`src/rtl/mcpu_pkg.sv`:
```
// Shared MCPU definitions used by the store path.
// Holds the store type codes, the narrower FSM encoding and small decode helpers.
package mcpu_pkg;

  localparam logic [1:0] ST_SB  = 2'b00;
  localparam logic [1:0] ST_SH  = 2'b01;
  localparam logic [1:0] ST_SW  = 2'b10;
  localparam logic [1:0] ST_RSV = 2'b11;

  typedef enum logic [1:0] {
    SN_IDLE  = 2'd0,
    SN_WRITE = 2'd1,
    SN_FIN   = 2'd2,
    SN_ERR   = 2'd3
  } sn_state_t;

  // A store is legal only when its type is defined and the address is naturally aligned.
  function automatic logic st_legal(input logic [1:0] st_type, input logic [1:0] addr_lo);
    logic ok;
    ok = 1'b0;
    case (st_type)
      ST_SB:   ok = 1'b1;
      ST_SH:   ok = (addr_lo[0] == 1'b0);
      ST_SW:   ok = (addr_lo == 2'b00);
      default: ok = 1'b0;
    endcase
    return ok;
  endfunction

  // Index of the final byte lane for a given store type.
  function automatic logic [1:0] st_last(input logic [1:0] st_type);
    logic [1:0] last;
    last = 2'd0;
    case (st_type)
      ST_SH:   last = 2'd1;
      ST_SW:   last = 2'd3;
      default: last = 2'd0;
    endcase
    return last;
  endfunction

endpackage

```
`src/rtl/st_byte_sel.sv`:
```
// Combinational 32-to-8 byte lane selector, little-endian lane numbering.
// Shared between the store narrower and the load-side assembler.
module st_byte_sel (
  input  logic [31:0] word,
  input  logic [1:0]  idx,
  output logic [7:0]  byte_out
);

  logic [7:0] lanes [4];

  generate
    for (genvar gi = 0; gi < 4; gi++) begin : g_lane
      assign lanes[gi] = word[8*gi +: 8];
    end
  endgenerate

  assign byte_out = lanes[idx];

endmodule

```
`src/rtl/store_narrower.sv`:
```
// Multi-cycle store path: narrows a 32-bit SB/SH/SW store onto an 8-bit memory port,
// one byte per accepted beat, with done/misalign completion pulses.
module store_narrower
  import mcpu_pkg::*;
#(
  parameter int ADDR_W = 32
) (
  input  logic              clk,
  input  logic              rst,
  input  logic              start,
  input  logic [1:0]        st_type,
  input  logic [ADDR_W-1:0] addr,
  input  logic [31:0]       wdata,
  output logic              busy,
  output logic              done,
  output logic              misalign,
  output logic [ADDR_W-1:0] mem_addr,
  output logic [7:0]        mem_wdata,
  output logic              mem_we,
  input  logic              mem_ready
);

  sn_state_t         state_reg, state_next;
  logic [1:0]        idx_reg, idx_next;
  logic [1:0]        last_reg, last_next;
  logic [ADDR_W-1:0] beat_addr_reg, beat_addr_next;
  logic [31:0]       wdata_reg, wdata_next;

  logic [7:0]        lane_byte;
  logic              start_legal;

  assign start_legal = st_legal(st_type, addr[1:0]);

  always_ff @(posedge clk) begin
    if (rst) begin
      state_reg     <= SN_IDLE;
      idx_reg       <= 2'd0;
      last_reg      <= 2'd0;
      beat_addr_reg <= '0;
      wdata_reg     <= 32'd0;
    end else begin
      state_reg     <= state_next;
      idx_reg       <= idx_next;
      last_reg      <= last_next;
      beat_addr_reg <= beat_addr_next;
      wdata_reg     <= wdata_next;
    end
  end

  // The beat address register doubles as the base+idx adder, so wrap-around is free.
  always_comb begin
    state_next     = state_reg;
    idx_next       = idx_reg;
    last_next      = last_reg;
    beat_addr_next = beat_addr_reg;
    wdata_next     = wdata_reg;
    case (state_reg)
      SN_IDLE: begin
        if (start) begin
          if (start_legal) begin
            state_next     = SN_WRITE;
            idx_next       = 2'd0;
            last_next      = st_last(st_type);
            beat_addr_next = addr;
            wdata_next     = wdata;
          end else begin
            state_next = SN_ERR;
          end
        end
      end
      SN_WRITE: begin
        if (mem_ready) begin
          if (idx_reg == last_reg) begin
            state_next = SN_FIN;
          end else begin
            idx_next       = idx_reg + 2'd1;
            beat_addr_next = beat_addr_reg + ADDR_W'(1);
          end
        end
      end
      SN_FIN:  state_next = SN_IDLE;
      SN_ERR:  state_next = SN_IDLE;
      default: state_next = SN_IDLE;
    endcase
  end

  st_byte_sel u_byte_sel (
    .word     (wdata_reg),
    .idx      (idx_reg),
    .byte_out (lane_byte)
  );

  // Memory-side outputs are forced to zero outside WRITE so the port idles quietly.
  always_comb begin
    busy      = (state_reg != SN_IDLE);
    done      = (state_reg == SN_FIN) || (state_reg == SN_ERR);
    misalign  = (state_reg == SN_ERR);
    mem_we    = (state_reg == SN_WRITE);
    mem_addr  = mem_we ? beat_addr_reg : '0;
    mem_wdata = mem_we ? lane_byte : 8'd0;
  end

endmodule

```
`config.mk`:
```
export PLATFORM = ihp-sg13g2
export DESIGN_NAME = store_narrower
export DESIGN_NICKNAME = d
export VERILOG_FILES = /design/src/rtl/mcpu_pkg.sv /design/src/rtl/st_byte_sel.sv /design/src/rtl/store_narrower.sv
export SDC_FILE = /design/constraint.sdc
export NUM_CORES = 1
export LEC_CHECK = 0
export BUFFER_PORTS_ARGS = -buffer_cell sg13g2_buf_2
export CAP_MARGIN = 20
export CORE_MARGIN = 24
export CORE_UTILIZATION = 50
export DETAILED_ROUTE_END_ITERATION = 6
export GPL_ROUTABILITY_DRIVEN = 1
export MAX_ROUTING_LAYER = Metal4
export PLACE_DENSITY_LB_ADDON = 0.25
export RECOVER_POWER = 50
export REMOVE_ABC_BUFFERS = 1
export SLEW_MARGIN = 0
export SYNTH_ARGS = -nofsm -noshare
export SYNTH_HDL_FRONTEND = slang
export SYNTH_SLANG_ARGS = --single-unit
```
`constraint.sdc`:
```
create_clock -name clk -period 2 [get_ports clk]
set_clock_uncertainty 0.05 [all_clocks]
set_input_delay 0.1 -clock clk [delete_from_list [all_inputs] [get_ports clk]]
set_output_delay 0.1 -clock clk [all_outputs]
set_load 0.1 [all_outputs]
```
==> flow_metrics.py, run 1 <==
metrics = {
    "status": {
        "status": "complete, but fails checks",
        "violations": "fanout limit",
    },
    "route": {
        "route.detailed.wl_per_inst_um": 24.7,
        "vias_per_cell": 5.84,
        "detail_route.first_pass.iterations": 4,
        "final_antenna_net_count": 0,
        "drcViolationCount": 0,
        "routed-via-count": 4874,
        "drt-initial-drc-count": 285,
        "route.final.wire_length_um": 20600,
    },
    "timing": {
        "slew_worst_pin_ns": 0.449,
        "fmax_mhz": 551,
        "post-route-period-util_pct": 90.7,
        "hold_violations": 0,
        "hold_ws_ns": 0.0138,
        "slew_viol_final": 0,
        "fanout_violations": 1,
        "setup_repair_after_global_routing_missed_its_margin": "false",
        "count_of_final_setup_violators": 0,
        "fin_crit_ns": 1.81,
        "timing.max_slew.rel_slack_pct": 82.1,
    },
    "setup_path": {
        "critPathSlowestCell": "sg13g2_buf_2",
        "crit-reg2reg-capture": "beat_addr_reg[24]",
        "rr_worst_depth": 5,
        "worst-setup-path-type": "reg -> out",
        "end_kind": "output port",
        "critical_path_peak_fanout": 8,
        "critPathLaunchType": "flip-flop",
        "worst_ep_required_time_ns": 1.85,
        "r2r_start": "beat_addr_reg[13]",
        "critical_path_arrival_ns": 1.66,
        "worst-r2r-setup-slack_ns": 0.36,
        "most_numerous_cell_on_the_critical_path": "sg13g2_buf_1",
        "timing.critical_path.cells": "buf_1, nand2b_2, buf_1, buf_1, buf_1, nor2_1, buf_2",
        "critical_path.max_stage_delay_ns": 0.23,
    },
    "global_routing": {
        "grt_start_max_net_pins": 17,
        "vias_in_the_first_global_route": 4845,
        "gr-usage-all-layers_pct": 12.5,
        "global_route_wire_length_before_repair_um": 32000,
        "antenna_found_initial": 0,
        "globalRouteOverflowTotal": 0,
    },
    "clock_network": {
        "cts-root-buf": "sg13g2_buf_4",
        "htree_num_levels": 4,
        "numClockSinks": 70,
        "cts_tree": "done",
        "numCtsBuffers": 17,
        "postCtsSetupBuffers": 0,
        "cts.reportedPaths.clkPinSlew_ns": 0.03,
        "insertion_delay_ns": 0.33,
        "cts-root-to-sink-buffers": 2,
    },
    "logic_synthesis": {
        "synth-main-ff-cell": "sg13g2_dfrbpq_1",
        "synthMostInstantiatedCell": "sg13g2_nand2_1",
        "syn_inst": 560,
        "synthesis.area_per_instance_um2": 14.5,
        "synth-warning-count": 1,
        "ys_top_cells_by_count": "sg13g2_nand2_1 (90), sg13g2_a21oi_1 (76), sg13g2_dfrbpq_1 (70)",
        "syn-cell-area_um2": 8140,
        "post-synth-top-area-fraction_pct": 42.1,
        "post-synth-top-area-cell": "sg13g2_dfrbpq_1",
        "synth_seq_cells": 70,
        "synth_cell_type_count": 32,
        "sequential_area_share_after_synthesis_pct": 42.1,
        "synth.area.top_cells": "sg13g2_dfrbpq_1 (42%), sg13g2_a21oi_1 (8.5%), sg13g2_nand2_1 (8.0%)",
    },
    "worst_hold_path": {
        "min_from": "addr[3]",
        "holdCritPathClass": "in -> reg",
        "hold_depth": 4,
        "min_delay_worst_endpoint": "beat_addr_reg[3]",
    },
    "finish": {
        "final-seq-area_um2": 3430,
        "final_cell_count_no_fill": 834,
        "filler_cell_count": 759,
        "multi_input_area_um2": 4080,
        "finalNetCount": 896,
        "drive_above_1_share_pct": 15.2,
        "antennaDiodeCount": 0,
        "area_delta_synth_final_pct": 38.2,
        "layout.cell_area.non_filler_um2": 11300,
    },
    "die": {
        "initial_core_util_pct": 51.3,
        "die_area_um2": 30800,
        "n_tap_cell": 0,
        "die_w_um": 176,
        "boundaryPins": 114,
        "floorplan.rows": 33,
        "core_um2": 15900,
        "die_height_um": 176,
    },
    "placement": {
        "dp_hpwl_um": 16200,
        "placement.io_buffers": 113,
        "place_inst": 748,
        "placedInstanceArea_um2": 9860,
        "place.gp.congestion": 0.657,
    },
    "power_and_ir_drop": {
        "leakage_uw": 0.367,
        "ir_drop_uv": 5170,
        "power_density_nw_per_um2": 317,
    },
    "job": {
        "timing.max_cap.violations": 0,
    },
}
-- layer usage --
layer | vias to the layer above | global-route usage [%] | wire length [um]
Metal5 | - | - | 0
Metal4 | 0 | 0.146 | 895
Metal1 | 2487 | - | -
Metal3 | 137 | 12.8 | 8370
Metal2 | 2250 | 24.5 | 11300
-- cell families (layout without fill, tap and decap cells) --
kind of cell	Yosys count	count (layout)	synth area share (%)
compound gates	142	142	17.1
xor+xnor	3	3	0.535
buf+inv	78	283	7.80
flops	70	70	42.1
mux	14	14	5.08
other cells	1	70	0.0891
simple gates	252	252	27.3
-- stage by stage --
stage	util, %	setup WS (ns)	TNS, ns	total power, uW
3_3_place_gp	62.2	0.479	0	2470
4_1_cts	71.0	0.0825	0	3580
6_report	71.0	0.186	0	3570
2_1_floorplan	-	-1.79	-77.48	2310
3_5_place_dp	62.2	0.401	0	2490
5_1_grt	71.0	0.0362	0	3700
-- what timing repair did --
| action | 4_1_cts | 5_1_grt |
|---|---|---|
| hold endpoints to repair | 58 | 0 |
| hold buffers | 59 | 0 |
| gates resized for setup | 0 | 1 |
| endpoints found under the setup margin | 0 | 16 |
-- final cells by class --
class / count / area share (%)
tie cells: 70 / 4.51
inverters: 23 / 1.11
multi-input cells: 411 / 36.2
clock buffers: 17 / 3.48
clock inverters: 10 / 0.483
repair buffers: 233 / 23.7
flip-flops and latches: 70 / 30.5
-- how the worst max path moves through the flow --
stage                            from           endpoint  depth (start not counted)
floorplan                state_reg[1]  beat_addr_reg[21]                          6
global placement    beat_addr_reg[13]  beat_addr_reg[30]                          5
detailed placement  beat_addr_reg[13]  beat_addr_reg[30]                          5
CTS                      state_reg[0]        mem_addr[5]                          7
global route             state_reg[0]       mem_addr[11]                          7
finish                   state_reg[0]       mem_addr[11]                          7
-- report_power, final --
group	switching [uW]	internal, uW
Combinational	298	215
Clock	406	617
Sequential	42.4	1990
Total	746	2820
-- worst max-delay path: cells and delay by family (launching register included) --
| family | cells | cell delay (ns) |
|---|---|---|
| buffers and inverters | 5 | 0.88 |
| and+or+nand+nor | 2 | 0.23 |
| DFF | 1 | 0.22 |
-- cells in the final DEF (no fill, tap or decap), drive strengths merged, types with 6 or more instances in the layout --
cell         instances
mux4                 8
a21oi               76
tiehi               70
dlygate4sd3         59
nor4                14
a221oi               9
mux2                 6
nor3                15
a21o                11
nand4               12
inv                 33
and4                 9
and2                32
dfrbpq              70
a22oi                8
nand2b               6
buf                191
o21ai               38
nor2                38
nand3               16
nand2               90
or2                  7
Note: power is estimated with default switching activity, not from simulation.
==> run 2, diff against run 1 <==
- SETUP_SLACK_MARGIN: default -> 0.3
==> flow_metrics.py, run 2 (synthesized netlist as in run 1, its figures left out) <==
metrics = {
    "timing": {
        "hold_violations": 0,
        "post-route-period-util_pct": 85.8,
        "fanout_violations": 1,
        "count_of_final_setup_violators": 0,
        "setup_ws_ns": 0.285,
        "setup_repair_after_global_routing_missed_its_margin": "true",
        "slew_viol_final": 0,
        "slew_worst_pin_ns": 0.447,
        "finalSetupTns_ns": 0,
        "fin_crit_ns": 1.72,
        "fmax_mhz": 583,
        "timing.max_slew.rel_slack_pct": 82.2,
    },
    "placement": {
        "dp_hpwl_um": 16200,
        "place.gp.congestion": 0.657,
        "placedInstanceArea_um2": 9860,
        "place_worst_setup_slack_ns": 0.401,
        "placement.io_buffers": 113,
        "place_inst": 748,
    },
    "setup_path": {
        "end_kind": "output port",
        "critical_path_arrival_ns": 1.57,
        "worst_ep_required_time_ns": 1.85,
        "rr_worst_depth": 6,
        "critPathLaunchType": "flip-flop",
        "worst-setup-path-type": "reg -> out",
        "critical_path_peak_fanout": 8,
    },
    "route": {
        "detail_route.first_pass.iterations": 4,
        "drcViolationCount": 0,
        "vias_per_cell": 5.92,
        "final_antenna_net_count": 0,
        "route.detailed.wl_per_inst_um": 25.1,
        "route.final.wire_length_um": 21200,
        "routed-via-count": 5001,
        "drt-initial-drc-count": 327,
    },
    "finish": {
        "layout.cell_area.non_filler_um2": 11600,
        "area_delta_synth_final_pct": 42.5,
        "antennaDiodeCount": 0,
        "most_common_cell_after_layout_fill_and_taps_aside": "sg13g2_nand2_1",
        "finalNetCount": 907,
        "final_cell_count_no_fill": 845,
        "drive_above_1_share_pct": 17.2,
        "most-common-layout-cells": "sg13g2_nand2_1 (90), sg13g2_buf_2 (89), sg13g2_a21oi_1 (76)",
    },
    "die": {
        "initial_core_util_pct": 51.3,
        "floorplan.rows": 33,
        "die_area_um2": 30800,
        "die_w_um": 176,
        "boundaryPins": 114,
        "core_um2": 15900,
        "n_tap_cell": 0,
        "die_height_um": 176,
    },
    "worst_hold_path": {
        "hold_depth": 4,
        "holdCritPathClass": "in -> reg",
    },
    "clock_network": {
        "numClockSinks": 70,
        "insertion_delay_ns": 0.33,
        "cts.reportedPaths.clkPinSlew_ns": 0.03,
        "htree_num_levels": 4,
        "numCtsBuffers": 17,
        "cts_tree": "done",
        "cts-root-buf": "sg13g2_buf_4",
        "cts-root-to-sink-buffers": 2,
    },
    "power_and_ir_drop": {
        "leakage_uw": 0.358,
        "ir_drop_uv": 5220,
        "power_density_nw_per_um2": 310,
    },
    "global_routing": {
        "gr-usage-all-layers_pct": 12.7,
        "grt_start_max_net_pins": 17,
        "antenna_found_initial": 0,
        "globalRouteOverflowTotal": 0,
        "vias_in_the_first_global_route": 4825,
        "global_route_wire_length_before_repair_um": 32300,
    },
    "status": {
        "status": "complete, but fails checks",
        "violations": "fanout limit",
    },
    "job": {
        "timing.max_cap.violations": 0,
    },
}
## run 2: changes by cell type in the layout (fill, tap and decap cells not counted), sizes merged
cell	before	now
dlygate4sd3	59	60
buf	191	201
## run 2: worst paths after layout
kind / from / end / slack [ns]
worst min register to register: wdata_reg[29] / wdata_reg[29] / 0.25
worst max-delay path: state_reg[0] / mem_addr[21] / 0.28
worst max register to register: idx_reg[1] / beat_addr_reg[10] / 0.38
worst min-delay path: addr[3] / beat_addr_reg[3] / 0.01
## run 2: layout make-up
cell class | count | area [um2]
sequential | 70 | 3430
multi-input combinational | 411 | 4100
timing repair buffer | 244 | 2990
clock buffer | 17 | 392
tie | 70 | 508
inverter | 23 | 125
fill | 718 | 4260
clock inverter | 10 | 54.4
## run 2: metal layers
metal	GRT usage [%]	part of all wire, %	wire length [um]	up-vias
Metal5	-	0	0	-
Metal4	0.219	4.8	1010	0
Metal3	12.7	40	8400	179
Metal2	25.1	56	11800	2320
Metal1	-	-	-	2502
## run 2: what timing repair did
item | in CTS | in global routing
pin swaps | 0 | 3
hold endpoints to repair | 58 | 1
gates resized for setup | 36 | 23
setup endpoints to repair | 38 | 53
setup buffers | 2 | 8
hold buffers | 59 | 1
## run 2: worst max-delay path, cell delays in order (launching register included)
cell             delay (ns)
sg13g2_dfrbpq_1        0.22
sg13g2_buf_1           0.15
sg13g2_nand2b_2        0.11
sg13g2_buf_1           0.11
sg13g2_buf_1           0.15
sg13g2_buf_1           0.17
sg13g2_nor2_1          0.16
sg13g2_buf_8           0.15
## run 2: through the flow
stage / utilization, % / hold slack, ns / total power (uW)
final: 73.1 / 0.0140 / 3600
after global routing: 73.1 / 0.00857 / 3720
after CTS: 72.3 / 0.0000693 / 3590
after detailed placement: 62.2 / 0.224 / 2490
after global placement: 62.2 / 0.221 / 2470
after floorplan: - / 0.103 / 2310
## run 2: report_power, final
group	internal, uW	switching (uW)
Sequential	1990	42.7
Clock	618	413
Combinational	230	305
Total	2840	761
==> run 3, diff against run 2 <==
- CTS_BUF_LIST: default -> sg13g2_buf_4
- SKIP_CTS_REPAIR_TIMING: default -> 1
==> flow_metrics.py, run 3 (synthesized netlist as in run 1, its figures left out) <==
metrics = {
    "finish": {
        "multi_input_area_um2": 4090,
        "area_delta_synth_final_pct": 34.9,
        "final-seq-area_um2": 3430,
        "final_cell_count_no_fill": 821,
        "most_common_cell_after_layout_fill_and_taps_aside": "sg13g2_buf_2",
        "antennaDiodeCount": 0,
        "most-common-layout-cells": "sg13g2_buf_2 (91), sg13g2_nand2_1 (90), sg13g2_a21oi_1 (76)",
        "finalNetCount": 883,
        "drive_above_1_share_pct": 16.8,
        "filler_cell_count": 796,
    },
    "timing": {
        "fin_crit_ns": 1.69,
        "post-route-period-util_pct": 84.5,
        "finalSetupTns_ns": 0,
        "hold_violations": 0,
        "fanout_violations": 1,
        "count_of_final_setup_violators": 0,
        "hold_ws_ns": 0.0293,
        "slew_worst_pin_ns": 0.446,
        "setup_repair_after_global_routing_missed_its_margin": "true",
        "timing.max_slew.rel_slack_pct": 82.2,
        "fmax_mhz": 592,
        "setup_ws_ns": 0.311,
        "slew_viol_final": 0,
    },
    "clock_network": {
        "cts-root-buf": "sg13g2_buf_4",
        "numCtsBuffers": 17,
        "cts.reportedPaths.clkPinSlew_ns": 0.04,
        "insertion_delay_ns": 0.29,
        "cts-root-to-sink-buffers": 2,
        "cts_tree": "done",
        "htree_num_levels": 4,
        "numClockSinks": 70,
    },
    "setup_path": {
        "startpoint": "state_reg[0]",
        "worstSetupPathDepth": 7,
        "end_kind": "output port",
        "last_element_of_the_critical_path": "mem_addr[3]",
        "critPathLaunchType": "flip-flop",
        "timing.critical_path.cells": "buf_1, nand2b_2, inv_1, buf_1, buf_2, and2_1, buf_16",
        "largest_delay_contributor_family_on_the_critical_path": "buffers and inverters",
        "critPathSlowestCell": "sg13g2_dfrbpq_1",
        "worst_ep_required_time_ns": 1.85,
        "crit-reg2reg-capture": "beat_addr_reg[10]",
        "worst-setup-path-type": "reg -> out",
        "timing.critical_path.buf_inv": 5,
        "critical_path.max_stage_delay_ns": 0.22,
        "r2r_start": "idx_reg[1]",
        "worst-r2r-setup-slack_ns": 0.36,
        "critical_path_arrival_ns": 1.54,
        "most_numerous_cell_on_the_critical_path": "sg13g2_buf_1",
        "critical_path_peak_fanout": 8,
        "rr_worst_depth": 6,
    },
    "route": {
        "detail_route.first_pass.iterations": 4,
        "route.detailed.wl_per_inst_um": 25.1,
        "drt-initial-drc-count": 335,
        "final_antenna_net_count": 0,
        "drcViolationCount": 0,
        "vias_per_cell": 5.97,
        "routed-via-count": 4904,
        "route.final.wire_length_um": 20600,
    },
    "global_routing": {
        "grt.metal4_usage_pct": 0.146,
        "vias_in_the_first_global_route": 4575,
        "globalRoutemetal2Util_pct": 22.7,
        "globalRouteOverflowTotal": 0,
        "antenna_found_initial": 0,
        "grt_start_max_net_pins": 17,
        "gr-usage-all-layers_pct": 11.8,
        "global_route.peak_usage_layer": "Metal2",
        "global_routing_usage_on_metal3_pct": 12.4,
        "global_route_wire_length_before_repair_um": 30100,
    },
    "die": {
        "n_tap_cell": 0,
        "initial_core_util_pct": 51.3,
        "core_um2": 15900,
        "floorplan.rows": 33,
        "boundaryPins": 114,
        "die_area_um2": 30800,
        "die_height_um": 176,
        "die_w_um": 176,
    },
    "power_and_ir_drop": {
        "leakage_uw": 0.372,
        "power_density_nw_per_um2": 291,
        "ir_drop_uv": 7200,
        "totalPowerFinal_uw": 3200,
    },
    "placement": {
        "place_worst_setup_slack_ns": 0.401,
        "place_inst": 748,
        "place.gp.congestion": 0.657,
        "dp_hpwl_um": 16200,
        "placement.io_buffers": 113,
    },
    "worst_hold_path": {
        "hold_depth": 3,
        "holdCritPathClass": "in -> reg",
    },
    "status": {
        "violations": "fanout limit",
        "status": "complete, but fails checks",
    },
    "job": {
        "timing.max_cap.violations": 0,
    },
}
==> run 3: cell count changes in the layout (fill, tap and decap cells not counted) <==
cell,before,now
sg13g2_dlygate4sd3_1,60,37
sg13g2_buf_8,25,5
sg13g2_buf_4,15,29
sg13g2_buf_1,65,68
sg13g2_nor2_1,34,37
sg13g2_nor2_2,4,1
sg13g2_buf_2,89,91
==> run 3: area by class of cell <==
class                      count  area share [%]
multi-input combinational    411            37.2
sequential                    70            31.2
timing repair buffer         220            23.1
tie                           70            4.62
clock buffer                  17            2.25
inverter                      23            1.14
clock inverter                10           0.495
==> run 3: routing by layer <==
| metal | up-vias | routed length [um] |
|---|---|---|
| Metal5 | - | 0 |
| Metal4 | 0 | 887 |
| Metal3 | 175 | 8250 |
| Metal2 | 2276 | 11500 |
| Metal1 | 2453 | - |
==> run 3: power by group <==
group	switching (uW)	internal [uW]	total, uW
logic	297	201	498
clock network	353	324	678
registers	42.7	1980	2030
total	693	2510	3200
==> run 3: worst min path at each step <==
stage / slack, ns / to / start
global placement: 0.22 / wdata_reg[10] / wdata[10]
floorplan: 0.10 / beat_addr_reg[12] / rst
global route: 0.009 / beat_addr_reg[18] / addr[18]
detailed placement: 0.22 / wdata_reg[4] / wdata[4]
CTS: -0.08 / wdata_reg[4] / wdata[4]
finish: 0.03 / beat_addr_reg[31] / addr[31]
==> run 3: through the flow <==
step | util (%) | instance area, um2
after floorplan | - | 8140
after global placement | 62.2 | 9860
after detailed placement | 62.2 | 9860
after CTS | 64.1 | 10200
after global routing | 69.3 | 11000
final | 69.3 | 11000
==> run 3: worst reg2reg max path, stage delays in order, from the launching register on <==
cell and delay (ns):
sg13g2_dfrbpq_1 0.29, sg13g2_xnor2_1 0.21, sg13g2_a21o_1 0.24, sg13g2_nand2_1 0.22, sg13g2_buf_1 0.20, sg13g2_buf_1 0.14, sg13g2_a221oi_1 0.15
